## src/rtl/c0_int_ctrl.sv

```systemverilog
// rtl/c0_int_ctrl.sv - CP0 Count/Compare timer, interrupt synchronizers, Cause.IP and interrupt request sequencing
module c0_int_ctrl #(
    parameter int SYNC_STAGES = 2,
    parameter int COUNT_DIV   = 2
) (
    input  logic        clk,
    input  logic        resetn,
    input  logic [5:0]  ext_int,
    input  logic        c0_we,
    input  logic [7:0]  c0_addr,
    input  logic [31:0] c0_wdata,
    input  logic        status_ie,
    input  logic        status_exl,
    input  logic [7:0]  status_im,
    input  logic [1:0]  cause_ip_sw,
    input  logic        ex_commit,
    input  logic        eret_commit,
    output logic [31:0] count,
    output logic [31:0] compare,
    output logic        ti,
    output logic [7:0]  cause_ip,
    output logic        int_req
);

    // CP0 addresses are {rd, sel}
    localparam logic [7:0] ADDR_COUNT   = {5'd9, 3'd0};
    localparam logic [7:0] ADDR_COMPARE = {5'd11, 3'd0};

    // A divide-by-1 prescaler still needs a 1-bit register so the wrap compare stays well formed
    localparam int             PW        = (COUNT_DIV > 1) ? $clog2(COUNT_DIV) : 1;
    localparam logic [PW-1:0]  PRESC_MAX = PW'(COUNT_DIV - 1);

    typedef enum logic [1:0] {
        ST_IDLE  = 2'd0,
        ST_REQ   = 2'd1,
        ST_BLOCK = 2'd2
    } state_t;

    logic [PW-1:0] presc_q;
    logic          presc_wrap;
    logic          count_wr;
    logic          compare_wr;
    logic [31:0]   count_inc;
    logic [5:0]    sync_q [SYNC_STAGES];
    logic [5:0]    sync_out;
    logic          pending;
    logic          commit;
    state_t        state;
    logic          holdoff;

    assign count_wr   = c0_we && (c0_addr == ADDR_COUNT);
    assign compare_wr = c0_we && (c0_addr == ADDR_COMPARE);
    assign presc_wrap = (presc_q == PRESC_MAX);
    assign count_inc  = count + 32'd1;
    assign commit     = ex_commit | eret_commit;

    // Prescaler and Count: a Count write restarts the prescaler and beats a coincident increment
    always_ff @(posedge clk or negedge resetn) begin
        if (!resetn) begin
            presc_q <= '0;
            count   <= '0;
        end else if (count_wr) begin
            presc_q <= '0;
            count   <= c0_wdata;
        end else if (presc_wrap) begin
            presc_q <= '0;
            count   <= count_inc;
        end else begin
            presc_q <= presc_q + PW'(1);
        end
    end

    // Compare and the sticky timer flag: only an increment can raise ti, only a Compare write clears it
    always_ff @(posedge clk or negedge resetn) begin
        if (!resetn) begin
            compare <= '0;
            ti      <= 1'b0;
        end else if (compare_wr) begin
            compare <= c0_wdata;
            ti      <= 1'b0;
        end else if (!count_wr && presc_wrap && (count_inc == compare)) begin
            ti      <= 1'b1;
        end
    end

    // Multi-flop synchronizer chain for the raw external interrupt lines
    always_ff @(posedge clk or negedge resetn) begin
        if (!resetn) begin
            for (int i = 0; i < SYNC_STAGES; i++) begin
                sync_q[i] <= '0;
            end
        end else begin
            sync_q[0] <= ext_int;
            for (int i = 1; i < SYNC_STAGES; i++) begin
                sync_q[i] <= sync_q[i-1];
            end
        end
    end

    assign sync_out = sync_q[SYNC_STAGES-1];
    assign cause_ip = {ti | sync_out[5], sync_out[4:0], cause_ip_sw};
    assign pending  = (|(cause_ip & status_im)) & status_ie & ~status_exl;

    // Request sequencer: commits force a two-cycle holdoff so no request is raised before Status.EXL settles
    always_ff @(posedge clk or negedge resetn) begin
        if (!resetn) begin
            state   <= ST_IDLE;
            holdoff <= 1'b0;
            int_req <= 1'b0;
        end else if (commit) begin
            state   <= ST_BLOCK;
            holdoff <= 1'b1;
            int_req <= 1'b0;
        end else begin
            case (state)
                ST_IDLE: begin
                    if (pending) begin
                        state   <= ST_REQ;
                        int_req <= 1'b1;
                    end
                end
                ST_REQ: begin
                    if (!pending) begin
                        state   <= ST_IDLE;
                        int_req <= 1'b0;
                    end
                end
                ST_BLOCK: begin
                    if (holdoff) begin
                        holdoff <= 1'b0;
                    end else begin
                        state   <= ST_IDLE;
                    end
                end
                default: begin
                    state   <= ST_IDLE;
                    holdoff <= 1'b0;
                    int_req <= 1'b0;
                end
            endcase
        end
    end

endmodule

```

## config.mk

```make
export PLATFORM = asap7
export DESIGN_NAME = c0_int_ctrl
export DESIGN_NICKNAME = d
export VERILOG_FILES = /design/src/rtl/c0_int_ctrl.sv
export SDC_FILE = /design/constraint.sdc
export NUM_CORES = 1
export LEC_CHECK = 0
export BUFFER_PORTS_ARGS = -buffer_cell BUFx2_ASAP7_75t_R
export CAP_MARGIN = 20
export CORE_AREA = 1 1 16.3 12.7
export CORNER = WC
export DETAILED_ROUTE_END_ITERATION = 10
export DIE_AREA = 0 0 17.3 13.7
export MAX_ROUTING_LAYER = M5
export PLACE_DENSITY = 0.7
export SKIP_LAST_GASP = 1
export SLEW_MARGIN = 25
export SYNTH_ARGS = -nofsm -noshare
export SYNTH_HDL_FRONTEND = slang
export SYNTH_SLANG_ARGS = --single-unit
```

## constraint.sdc

```tcl
# times in ps, capacitances in fF
create_clock -name clk -period 640 [get_ports clk]
set_input_delay 128 -clock clk [delete_from_list [all_inputs] [get_ports clk]]
set_output_delay 128 -clock clk [all_outputs]
set_load 0.5 [all_outputs]
```

# ---- After elaboration in Yosys (flattened, before gate mapping)
# Index checks and enable logic that the tools add are counted.
dict set report classes {
  addsub 2
  eq_ne 10
  mux 17
  bitwise 6
  n_reduce_logical 12
}
# operator count
set ops {}
lappend ops {{32-bit 2-to-1 mux} 2}
lappend ops {{32-bit by 1-bit adder with 32-bit output, second input constant} 1}
lappend ops {{32-bit equality test} 1}
lappend ops {{8-bit by 7-bit equality test with 1-bit output, second input constant} 2}
lappend ops {{1-bit 2-to-1 mux} 9}
lappend ops {{3-bit != test, second input constant} 3}
lappend ops {{8-bit AND} 1}
lappend ops {{2-bit 2-to-1 mux} 4}
lappend ops {{8-bit OR reduction} 1}
lappend ops {{2-bit case mux with 3 select lines} 1}
lappend ops {{3-bit AND reduction} 2}
lappend ops {{1-bit logical AND} 4}
lappend ops {{2-bit nonzero test} 2}
lappend ops {{1-bit case mux with 3 select lines} 1}
lappend ops {{1-bit AND} 2}
lappend ops {{2-bit by 1-bit equality test with 1-bit output, second input constant} 1}
lappend ops {{2-bit equality test, second input constant} 1}
lappend ops {{2-bit zero test} 1}
lappend ops {{2-bit by 1-bit != test with 1-bit output, second input constant} 1}
lappend ops {{2-bit != test, second input constant} 1}
lappend ops {{1-bit OR} 2}
lappend ops {{2-bit OR reduction} 1}
lappend ops {{1-bit adder, second input constant} 1}
lappend ops {{1-bit zero test} 1}
lappend ops {{1-bit inverter} 1}
dict set report totals {
  reg_bits 82
  input_bits 63
  out_inout_bits 74
}

# ---- Longest topological paths before layout
# Gate-level depths: netlist of run 1.
dict set report logic_depth {
  depth_word 8
  depth_mapped 10
  mapped_depth_nobuf 7
}

# ---- Least setup slack after synthesis of run 1
# No wires, ideal clock.
dict set report synth_timing {
  path_type {flip-flop to flip-flop}
  from {register count[15]}
  to {register ti}
  setup_ps 33.8
  t_arrival_ps 554.2
  slack_ps 52.0
  stages_incl_launch_ff 10
  period_less_slack_ps 588.0
  cell_sequence {DFFASRHQNx1 BUFx6f OR5x1 OR4x1 BUFx6f OR3x1 XNOR2x2 AND5x1 AND5x1 AO21x2}
}
dict set report synth_via {
  elab_chain_cells 4
}
# element line_no
set synth_rtl {}
lappend synth_rtl {{from (decl)} 18} ;# output logic [31:0] count,
lappend synth_rtl {{from (signal assigned)} 64} ;# count <= c0_wdata;
lappend synth_rtl {{from (signal assigned)} 67} ;# count <= count_inc;
lappend synth_rtl {{32-bit by 1-bit adder with 32-bit output} 54} ;# assign count_inc = count + 32'd1;
lappend synth_rtl {{32-bit equality test} 81} ;# end else if (!count_wr && presc_wrap && (count_inc == compare)) begin
lappend synth_rtl {{1-bit logical AND} 81}
lappend synth_rtl {{2-bit nonzero test (no line)} n/a}
lappend synth_rtl {{to (signal assigned)} 77} ;# ti <= 1'b0;
lappend synth_rtl {{to (signal assigned)} 80} ;# ti <= 1'b0;
lappend synth_rtl {{to (signal assigned)} 82} ;# ti <= 1'b1;
lappend synth_rtl {{to (decl)} 20} ;# output logic ti,
# No other way between the ends.
# A chain may end at the register's enable or synchronous reset.

# ---- Worst setup path in the final report of run 1
dict set report layout_timing {
  from {register count[7]}
  to {register ti}
}
# Same word-level chain as after synthesis.

==> results of run 1 <==
per-layer routing:
metal | up-vias | global-route usage (%)
M1 | 2317 | -
M4 | 101 | 2.73
M2 | 3376 | 22.0
M6 | 0 | -
M3 | 448 | 19.0
M5 | 0 | 3.28
M7 | - | -
sequential cells by signal (all words and copies together), names as in the netlist:
name,flops
state,2
sync_out,6
presc_q,1
int_req,1
compare,32
count,32
sync_q,6
ti,1
holdoff,1
worst paths after layout:
check	start	to	slack, ps	cells after the start
setup / recovery	count[7]$_DFFE_PN0P_	ti$_DFFE_PN0P_	18	8
hold / removal	ext_int[3]	sync_q[9]$_DFF_PN0_	25	1
setup reg to reg	count[7]$_DFFE_PN0P_	ti$_DFFE_PN0P_	18	8
hold reg to reg	sync_q[10]$_DFF_PN0_	sync_out[4]$_DFF_PN0_	61	1
max in group asynchronous	resetn	compare[1]$_DFFE_PN0P_	412	2
min in group asynchronous	resetn	state[1]$_DFFE_PN0P_	52	1
cells in the final DEF, fill, tap and decap left out, types with 3 or more instances in the layout:
| cell | netlist | layout |
|---|---|---|
| BUFx2_ASAP7_75t_R | 30 | 161 |
| INVx1_ASAP7_75t_R | 87 | 87 |
| DFFASRHQNx1_ASAP7_75t_R | 82 | 82 |
| TIEHIx1_ASAP7_75t_R | 1 | 82 |
| AO21x1_ASAP7_75t_R | 70 | 70 |
| AND2x2_ASAP7_75t_R | 49 | 49 |
| XNOR2x2_ASAP7_75t_R | 29 | 29 |
| OR3x1_ASAP7_75t_R | 28 | 28 |
| OR2x2_ASAP7_75t_R | 26 | 26 |
| OAI21x1_ASAP7_75t_R | 23 | 23 |
| OR4x1_ASAP7_75t_R | 21 | 21 |
| OA211x2_ASAP7_75t_R | 21 | 21 |
| NAND2x1_ASAP7_75t_R | 15 | 15 |
| OA21x2_ASAP7_75t_R | 15 | 15 |
| AND3x1_ASAP7_75t_R | 13 | 13 |
| NOR2x1_ASAP7_75t_R | 11 | 11 |
| BUFx4_ASAP7_75t_R | 0 | 10 |
| AND5x1_ASAP7_75t_R | 7 | 7 |
| OR5x1_ASAP7_75t_R | 6 | 6 |
| AND4x1_ASAP7_75t_R | 6 | 6 |
| NOR3x1_ASAP7_75t_R | 6 | 6 |
| AO221x1_ASAP7_75t_R | 5 | 5 |
| NAND3x1_ASAP7_75t_R | 5 | 5 |
| AO22x1_ASAP7_75t_R | 3 | 3 |
| AOI211x1_ASAP7_75t_R | 3 | 3 |
| XOR2x2_ASAP7_75t_R | 3 | 3 |
| INVx5_ASAP7_75t_R | 0 | 3 |
per-stage QoR:
stage	total power [mW]	instance area [um2]
CTS	0.323	94.0
global placement	0.251	92.4
floorplan	0.216	81.2
global route	0.334	94.0
finish	0.322	94.0
detailed placement	0.252	92.4
worst reg2reg max path, stage by stage (launching register included):
cell,delay (ps)
DFFASRHQNx1_ASAP7_75t_R,125
OR5x1_ASAP7_75t_R,81
OR4x1_ASAP7_75t_R,91
BUFx2_ASAP7_75t_R,75
XNOR2x2_ASAP7_75t_R,53
OA21x2_ASAP7_75t_R,31
AND5x1_ASAP7_75t_R,63
AND4x1_ASAP7_75t_R,45
AO21x2_ASAP7_75t_R,31
final cells by class:
type | count | share of cell area, %
clock inverter | 7 | 0.698
tap | 86 | 2.67
clock buffer | 9 | 0.978
sequential | 82 | 33.1
tie | 82 | 3.82
timing repair buffer | 165 | 12.9
multi-input combinational | 374 | 41.8
inverter | 87 | 4.05
power by group:
part / leakage [nW] / switching, mW / internal, mW / total (mW)
registers: 171 / 0.0124 / 0.0996 / 0.112
clock network: 25.8 / 0.0461 / 0.0249 / 0.0710
logic: 877 / 0.0584 / 0.0794 / 0.139
logic make-up after synthesis:
group	after synthesis
flip-flops	82
XOR/XNOR	32
AND/OR/NAND/NOR	195
other	1
buffers and inverters	127
AO/OA/AOI/OAI	146
adder cells (fa/ha/maj)	1
==> report_table.html, run 1 <==
<table>
<tr><th>Metric</th><th>Value</th></tr>
<tr><th colspan="2">Setup path</th></tr>
<tr><td>Cell family contributing the most delay on the critical path</td><td>simple AND/OR/NAND/NOR gates</td></tr>
<tr><td>Max Fanout on Critical Path</td><td>12</td></tr>
<tr><td>Slowest cell on crit path</td><td>DFFASRHQNx1_ASAP7_75t_R</td></tr>
<tr><td>Category of the worst setup path capture point</td><td>flop</td></tr>
<tr><td>Worst Setup Path Type</td><td>reg2reg</td></tr>
<tr><td>Number of buffer and inverter stages on the critical path</td><td>1</td></tr>
<tr><td>Data arrival time of the critical path</td><td>691 ps</td></tr>
<tr><td>Type of element launching the critical path</td><td>flop</td></tr>
<tr><td>Critical path required time</td><td>709 ps</td></tr>
<tr><td>Largest incremental delay on the critical path</td><td>125 ps</td></tr>
<tr><td>CP cell instances</td><td>OR5x1 -&gt; OR4x1 -&gt; BUFx2 -&gt; XNOR2x2 -&gt; OA21x2 -&gt; AND5x1 -&gt; AND4x1 -&gt; AO21x2</td></tr>
<tr><th colspan="2">Logic synthesis</th></tr>
<tr><td>Dominant cell type by area after synthesis</td><td>DFFASRHQNx1_ASAP7_75t_R</td></tr>
<tr><td>Leading post-synthesis cells by instance count</td><td>INVx1_ASAP7_75t_R, DFFASRHQNx1_ASAP7_75t_R, AO21x1_ASAP7_75t_R</td></tr>
<tr><td>XOR/XNOR Fraction of Synth Area</td><td>6.61%</td></tr>
<tr><td>Top cells by area in the synthesized netlist</td><td>DFFASRHQNx1_ASAP7_75t_R, AO21x1_ASAP7_75t_R, XNOR2x2_ASAP7_75t_R</td></tr>
<tr><td>Number of distinct standard cells referenced by the synthesized netlist</td><td>35</td></tr>
<tr><td>Most frequent cell after synthesis</td><td>INVx1_ASAP7_75t_R</td></tr>
<tr><td>Fraction of the mapped netlist area in simple logic gates</td><td>24.1%</td></tr>
<tr><td>Portion of synthesized cell area occupied by the leading cell type</td><td>40.1%</td></tr>
<tr><td>Share of the synthesized area in compound gates (AO/OA/AOI/OAI)</td><td>19.7%</td></tr>
<tr><td>Cells after Synth</td><td>584</td></tr>
<tr><td>Mean instance size in the synthesized netlist</td><td>0.133 um2</td></tr>
<tr><td>Ys flop type</td><td>DFFASRHQNx1_ASAP7_75t_R</td></tr>
<tr><td>Adder-Cell Fraction of Synth Area</td><td>0.169%</td></tr>
<tr><td>Synthesis Warnings</td><td>1</td></tr>
<tr><td>Fraction of the yosys area taken by sequential cells</td><td>40.1%</td></tr>
<tr><td>Proportion of register bits with asynchronous set or reset after synthesis</td><td>100%</td></tr>
<tr><td>Cell area after synthesis</td><td>77.6 um2</td></tr>
<tr><td>Number of synthesized register bits</td><td>82</td></tr>
<tr><td>Largest family of logic cells by synthesized area</td><td>simple AND/OR/NAND/NOR gates</td></tr>
<tr><th colspan="2">Flow run</th></tr>
<tr><td>Number of max-cap violations</td><td>0</td></tr>
<tr><th colspan="2">Clocking</th></tr>
<tr><td>Setup Fix Bufs, Post-CTS</td><td>0</td></tr>
<tr><td>Num Clock Sinks</td><td>82</td></tr>
<tr><td>Number of buffers added by the clock tree synthesis step</td><td>9</td></tr>
<tr><td>H-Tree Level Count</td><td>3</td></tr>
<tr><td>Clock network latency to the later pin of the worst-skew pair</td><td>97 ps</td></tr>
<tr><td>Clock tree from TritonCTS</td><td>done</td></tr>
<tr><td>Clock tree root driver cell</td><td>BUFx4_ASAP7_75t_R</td></tr>
<tr><td>Number of instances resized during post-cts repair</td><td>0</td></tr>
<tr><td>Clock-pin slew of the registers on the worst-case setup and hold paths</td><td>41 ps</td></tr>
<tr><td>Number of buffers added to fix hold violations after cts</td><td>0</td></tr>
<tr><td>Maximum clock path buffer count</td><td>2</td></tr>
<tr><th colspan="2">Floorplanning</th></tr>
<tr><td>Die H</td><td>13.7 um</td></tr>
<tr><td>Starting density of the core</td><td>43.9%</td></tr>
<tr><td>Io pins</td><td>137</td></tr>
<tr><td>Floorplan die area</td><td>237 um2</td></tr>
<tr><td>Standard-cell rows</td><td>43</td></tr>
<tr><td>Core outline area</td><td>177 um2</td></tr>
<tr><td>Overall die width</td><td>17.3 um</td></tr>
<tr><th colspan="2">Layout</th></tr>
<tr><td>Filler cell count in the final layout</td><td>951</td></tr>
<tr><td>Post-route insts no fill</td><td>892</td></tr>
<tr><td>Nets</td><td>864</td></tr>
<tr><td>Multi-input combinational cell area</td><td>39.3 um2</td></tr>
<tr><td>Growth of design area from synthesis to finish</td><td>21.1%</td></tr>
<tr><td>Layout cell share with drive strength beyond 1</td><td>40.9%</td></tr>
<tr><td>Final core area utilization</td><td>53.1%</td></tr>
<tr><td>Area of all sequential standard cells</td><td>31.1 um2</td></tr>
<tr><td>ANT cells</td><td>0</td></tr>
<tr><th colspan="2">Detailed routing</th></tr>
<tr><td>Routed length on M3</td><td>901 um</td></tr>
<tr><td>1st-iter DRT viols</td><td>139</td></tr>
<tr><td>Detail Route M4 WL</td><td>195 um</td></tr>
<tr><td>Via count</td><td>6242</td></tr>
<tr><td>DRC viols</td><td>0</td></tr>
<tr><td>Average via count per standard cell</td><td>7.00</td></tr>
<tr><td>Final wirelength</td><td>1900 um</td></tr>
<tr><td>Avg WL per Cell</td><td>2.13 um</td></tr>
<tr><td>Remaining antenna violation count</td><td>0</td></tr>
<tr><td>Routed length on M2</td><td>714 um</td></tr>
<tr><td>Drt pass-1 iters</td><td>4</td></tr>
<tr><td>Uppermost metal layer occupied by signal nets</td><td>M5</td></tr>
<tr><th colspan="2">Placement</th></tr>
<tr><td>Number of input and output port buffers inserted</td><td>136</td></tr>
<tr><td>Dpl cells</td><td>876</td></tr>
<tr><td>GPL Wtd Cong</td><td>0.617</td></tr>
<tr><td>Dpl ws</td><td>29.9 ps</td></tr>
<tr><td>Half-perimeter wire length after placement</td><td>1470 um</td></tr>
<tr><th colspan="2">STA</th></tr>
<tr><td>Worst-case clock skew</td><td>6.88 ps</td></tr>
<tr><td>Fmax achieved</td><td>1.61 GHz</td></tr>
<tr><td>Max_slew headroom</td><td>35.4%</td></tr>
<tr><td>Period utilisation layout</td><td>97.2%</td></tr>
<tr><td>Total Neg Setup Slack</td><td>0 ps</td></tr>
<tr><td>Setup ws final</td><td>17.8 ps</td></tr>
<tr><td>Final critical delay including setup and external delays</td><td>622 ps</td></tr>
<tr><td>Worst hold slack</td><td>25.2 ps</td></tr>
<tr><td>Final setup violation count</td><td>0</td></tr>
<tr><td>Fin. Hold Viols</td><td>0</td></tr>
<tr><td>Setup repair after global routing missed its margin</td><td>no</td></tr>
<tr><td>Transition time of the tightest slew-check pin</td><td>207 ps</td></tr>
<tr><td>Total count of max-transition violations in the final report</td><td>0</td></tr>
<tr><th colspan="2">Run status</th></tr>
<tr><td>Outcome</td><td>completed</td></tr>
<tr><th colspan="2">Power</th></tr>
<tr><td>PwrDens</td><td>3430 nW/um2</td></tr>
<tr><td>Max VDD drop</td><td>0.00153 V</td></tr>
<tr><td>Leakage power</td><td>1070 nW</td></tr>
<tr><th colspan="2">GRT</th></tr>
<tr><td>Largest net degree at the start of global routing</td><td>48</td></tr>
<tr><td>Total track usage</td><td>12.5%</td></tr>
<tr><td>GRT overflow</td><td>0</td></tr>
<tr><td>Global-route wire length before repair</td><td>2950 um</td></tr>
<tr><td>Number of global-route vias before repair</td><td>5898</td></tr>
<tr><th colspan="2">Hold path</th></tr>
<tr><td>Hold WC Path Type</td><td>in2reg</td></tr>
</table>
(Power assumes the default switching activity.)
==> run 2: changes to the inputs <==
--- a/config.mk
+++ b/config.mk
@@ -7,12 +7,12 @@
 export LEC_CHECK = 0
 export BUFFER_PORTS_ARGS = -buffer_cell BUFx2_ASAP7_75t_R
 export CAP_MARGIN = 20
-export CORE_AREA = 1 1 16.3 12.7
+export CORE_AREA = 0.5 0.5 16.7 12.9
 export CORNER = WC
 export DETAILED_ROUTE_END_ITERATION = 10
-export DIE_AREA = 0 0 17.3 13.7
+export DIE_AREA = 0 0 17.2 13.4
 export MAX_ROUTING_LAYER = M5
-export PLACE_DENSITY = 0.7
+export PLACE_DENSITY = 0.66
 export SKIP_LAST_GASP = 1
 export SLEW_MARGIN = 25
 export SYNTH_ARGS = -nofsm -noshare
==> constraint.sdc (replaced) <==
# times in ps, capacitances in fF
create_clock -name clk -period 500 [get_ports clk]
set_input_delay 100 -clock clk [delete_from_list [all_inputs] [get_ports clk]]
set_output_delay 100 -clock clk [all_outputs]
set_load 0.5 [all_outputs]
==> run 2 against run 1 <==
The run now ends with setup timing unresolved. Sequential power rose by 24%. Global-route usage rose by 0.49 points. Worst setup slack got worse by 85 ps. Total power rose by 35%. Clock power rose by 35%. Largest power group unchanged.
==> report_table.html, run 2 (synthesized netlist as in run 1, its figures left out) <==
<table>
<tr><th>Metric</th><th>Value</th></tr>
<tr><th colspan="2">Placement</th></tr>
<tr><td>Standard cell area after detailed placement</td><td>98.3 um2</td></tr>
<tr><td>Number of input and output port buffers inserted</td><td>136</td></tr>
<tr><td>GPL Wtd Cong</td><td>0.665</td></tr>
<tr><td>Half-perimeter wire length after placement</td><td>1460 um</td></tr>
<tr><td>Dpl cells</td><td>950</td></tr>
<tr><th colspan="2">Run status</th></tr>
<tr><td>Violations in the final reports</td><td>setup timing</td></tr>
<tr><td>Outcome</td><td>complete, but fails checks</td></tr>
<tr><th colspan="2">GRT</th></tr>
<tr><td>Global-route wire length before repair</td><td>2970 um</td></tr>
<tr><td>Largest net degree at the start of global routing</td><td>52</td></tr>
<tr><td>Number of global-route vias before repair</td><td>6229</td></tr>
<tr><td>GRT overflow</td><td>0</td></tr>
<tr><td>Total track usage</td><td>13.0%</td></tr>
<tr><th colspan="2">Floorplanning</th></tr>
<tr><td>Io pins</td><td>137</td></tr>
<tr><td>Starting density of the core</td><td>39.6%</td></tr>
<tr><td>Die H</td><td>13.4 um</td></tr>
<tr><td>Overall die width</td><td>17.2 um</td></tr>
<tr><td>Core outline area</td><td>196 um2</td></tr>
<tr><td>Standard-cell rows</td><td>45</td></tr>
<tr><td>Floorplan die area</td><td>230 um2</td></tr>
<tr><th colspan="2">Detailed routing</th></tr>
<tr><td>DRC viols</td><td>0</td></tr>
<tr><td>Via count</td><td>6584</td></tr>
<tr><td>1st-iter DRT viols</td><td>118</td></tr>
<tr><td>Drt pass-1 iters</td><td>4</td></tr>
<tr><td>Avg WL per Cell</td><td>1.90 um</td></tr>
<tr><td>Average via count per standard cell</td><td>6.62</td></tr>
<tr><td>Remaining antenna violation count</td><td>0</td></tr>
<tr><td>Final wirelength</td><td>1890 um</td></tr>
<tr><th colspan="2">Clocking</th></tr>
<tr><td>Num Clock Sinks</td><td>82</td></tr>
<tr><td>Clock-pin slew of the registers on the worst-case setup and hold paths</td><td>40 ps</td></tr>
<tr><td>Number of buffers added by the clock tree synthesis step</td><td>9</td></tr>
<tr><td>H-Tree Level Count</td><td>3</td></tr>
<tr><td>Clock tree root driver cell</td><td>BUFx4_ASAP7_75t_R</td></tr>
<tr><td>Clock tree from TritonCTS</td><td>done</td></tr>
<tr><td>Clock network latency to the later pin of the worst-skew pair</td><td>98 ps</td></tr>
<tr><td>Maximum clock path buffer count</td><td>2</td></tr>
<tr><th colspan="2">Setup path</th></tr>
<tr><td>Category of the worst setup path capture point</td><td>flop</td></tr>
<tr><td>Flop2flop setup slack</td><td>-68 ps</td></tr>
<tr><td>Type of element launching the critical path</td><td>flop</td></tr>
<tr><td>Start point of the critical path</td><td>count[10]$_DFFE_PN0P_</td></tr>
<tr><td>Reg2Reg Launch Point</td><td>count[10]$_DFFE_PN0P_</td></tr>
<tr><td>Critical path required time</td><td>570 ps</td></tr>
<tr><td>Cell depth of the worst flop-to-flop path</td><td>7</td></tr>
<tr><td>Worst R2R End</td><td>ti$_DFFE_PN0P_</td></tr>
<tr><td>Worst Setup Path Type</td><td>reg2reg</td></tr>
<tr><td>Max Fanout on Critical Path</td><td>7</td></tr>
<tr><td>Data arrival time of the critical path</td><td>637 ps</td></tr>
<tr><th colspan="2">Layout</th></tr>
<tr><td>Cell area after layout</td><td>103 um2</td></tr>
<tr><td>Nets</td><td>962</td></tr>
<tr><td>Leading cell type in the layout, fill and taps excluded</td><td>BUFx2_ASAP7_75t_R</td></tr>
<tr><td>Layout cell share with drive strength beyond 1</td><td>47.6%</td></tr>
<tr><td>Largest regs</td><td>compare: 32 flops, count: 32 flops</td></tr>
<tr><td>Growth of design area from synthesis to finish</td><td>32.5%</td></tr>
<tr><td>Filler cell count in the final layout</td><td>1136</td></tr>
<tr><td>ANT cells</td><td>0</td></tr>
<tr><td>Post-route insts no fill</td><td>994</td></tr>
<tr><td>Most frequent cells in the layout</td><td>BUFx2_ASAP7_75t_R, INVx1_ASAP7_75t_R, DFFASRHQNx1_ASAP7_75t_R, TIEHIx1_ASAP7_75t_R, AO21x1_ASAP7_75t_R</td></tr>
<tr><th colspan="2">STA</th></tr>
<tr><td>Final critical delay including setup and external delays</td><td>568 ps</td></tr>
<tr><td>Worst-case clock skew</td><td>6.69 ps</td></tr>
<tr><td>Setup ws final</td><td>-67.6 ps</td></tr>
<tr><td>Fmax achieved</td><td>1.76 GHz</td></tr>
<tr><td>Period utilisation layout</td><td>114%</td></tr>
<tr><td>Transition time of the tightest slew-check pin</td><td>206 ps</td></tr>
<tr><td>Max_slew headroom</td><td>35.5%</td></tr>
<tr><td>Fin. Hold Viols</td><td>0</td></tr>
<tr><td>Final setup violation count</td><td>15</td></tr>
<tr><td>Total count of max-transition violations in the final report</td><td>0</td></tr>
<tr><td>Setup repair after global routing missed its margin</td><td>yes</td></tr>
<tr><th colspan="2">Power</th></tr>
<tr><td>PwrDens</td><td>4210 nW/um2</td></tr>
<tr><td>Power Total</td><td>0.433 mW</td></tr>
<tr><td>Max VDD drop</td><td>0.00208 V</td></tr>
<tr><td>Leakage power</td><td>1280 nW</td></tr>
<tr><th colspan="2">Flow run</th></tr>
<tr><td>Number of max-cap violations</td><td>0</td></tr>
<tr><th colspan="2">Hold path</th></tr>
<tr><td>Terminating pin of the worst hold path</td><td>sync_q[6]$_DFF_PN0_</td></tr>
<tr><td>Hold path depth</td><td>2</td></tr>
<tr><td>Hold WC Path Type</td><td>in2reg</td></tr>
<tr><td>Hold path startpoint</td><td>ext_int[0]</td></tr>
</table>
run 2: timing repair:
| item | 4_1_cts | 5_1_grt |
|---|---|---|
| endpoints found under the setup margin | 11 | 20 |
| cloned | 2 | 0 |
| pin swaps | 12 | 19 |
| resized for setup | 11 | 14 |
| hold buffers | 6 | 0 |
| endpoints found under the hold margin | 6 | 0 |
| setup buffers | 11 | 9 |
run 2: worst max-delay path: stages, from the launching register on:
cell and delay [ps]:
DFFASRHQNx1_ASAP7_75t_R 110, OR5x1_ASAP7_75t_R 81, OR4x2_ASAP7_75t_R 91, OR3x1_ASAP7_75t_R 58, XNOR2x2_ASAP7_75t_R 48, AND5x2_ASAP7_75t_R 60, AND5x1_ASAP7_75t_R 61, AO21x2_ASAP7_75t_R 31
run 2: cell type report:
type / instances / area [um2] / share of cell area (%)
Tap cell: 90 / 2.62 / 2.55
Clock inverter: 6 / 0.598 / 0.581
Sequential cell: 82 / 31.1 / 30.2
Timing Repair Buffer: 263 / 20.5 / 19.9
Clock buffer: 10 / 1.12 / 1.09
Inverter: 87 / 3.81 / 3.70
Tie cell: 82 / 3.59 / 3.49
Multi-Input combinational cell: 374 / 39.5 / 38.4
run 2: power by group:
| group | switching [mW] | internal (mW) |
|---|---|---|
| combinational | 0.0827 | 0.114 |
| sequential | 0.0114 | 0.127 |
| clock | 0.0579 | 0.0378 |
| total | 0.152 | 0.280 |
run 2: worst max path at each step:
stage                                end
after floorplan           ti$_DFFE_PN0P_
after global placement    ti$_DFFE_PN0P_
after detailed placement  ti$_DFFE_PN0P_
after CTS                 ti$_DFFE_PN0P_
after global routing      ti$_DFFE_PN0P_
final                     ti$_DFFE_PN0P_
run 2: metrics by stage:
step	hold slack (ps)	utilization (%)	setup TNS, ps	setup WS, ps
6_report	24.0	52.4	-311	-67.6
5_1_grt	16.5	52.4	-513	-77.5
4_1_cts	20.8	51.8	-285	-68.4
3_5_place_dp	67.6	50.1	-266	-70.8
3_3_place_gp	67.2	50.1	-229	-65.5
2_1_floorplan	67.2	-	-209	-82.9
run 2: layer usage:
metal	global-route usage (%)	vias up	wire length, um
M7	-	-	0
M3	19.4	418	892
M4	2.58	93	170
M1	-	2513	-
M5	2.70	0	63
M2	24.3	3560	765
M6	-	0	0
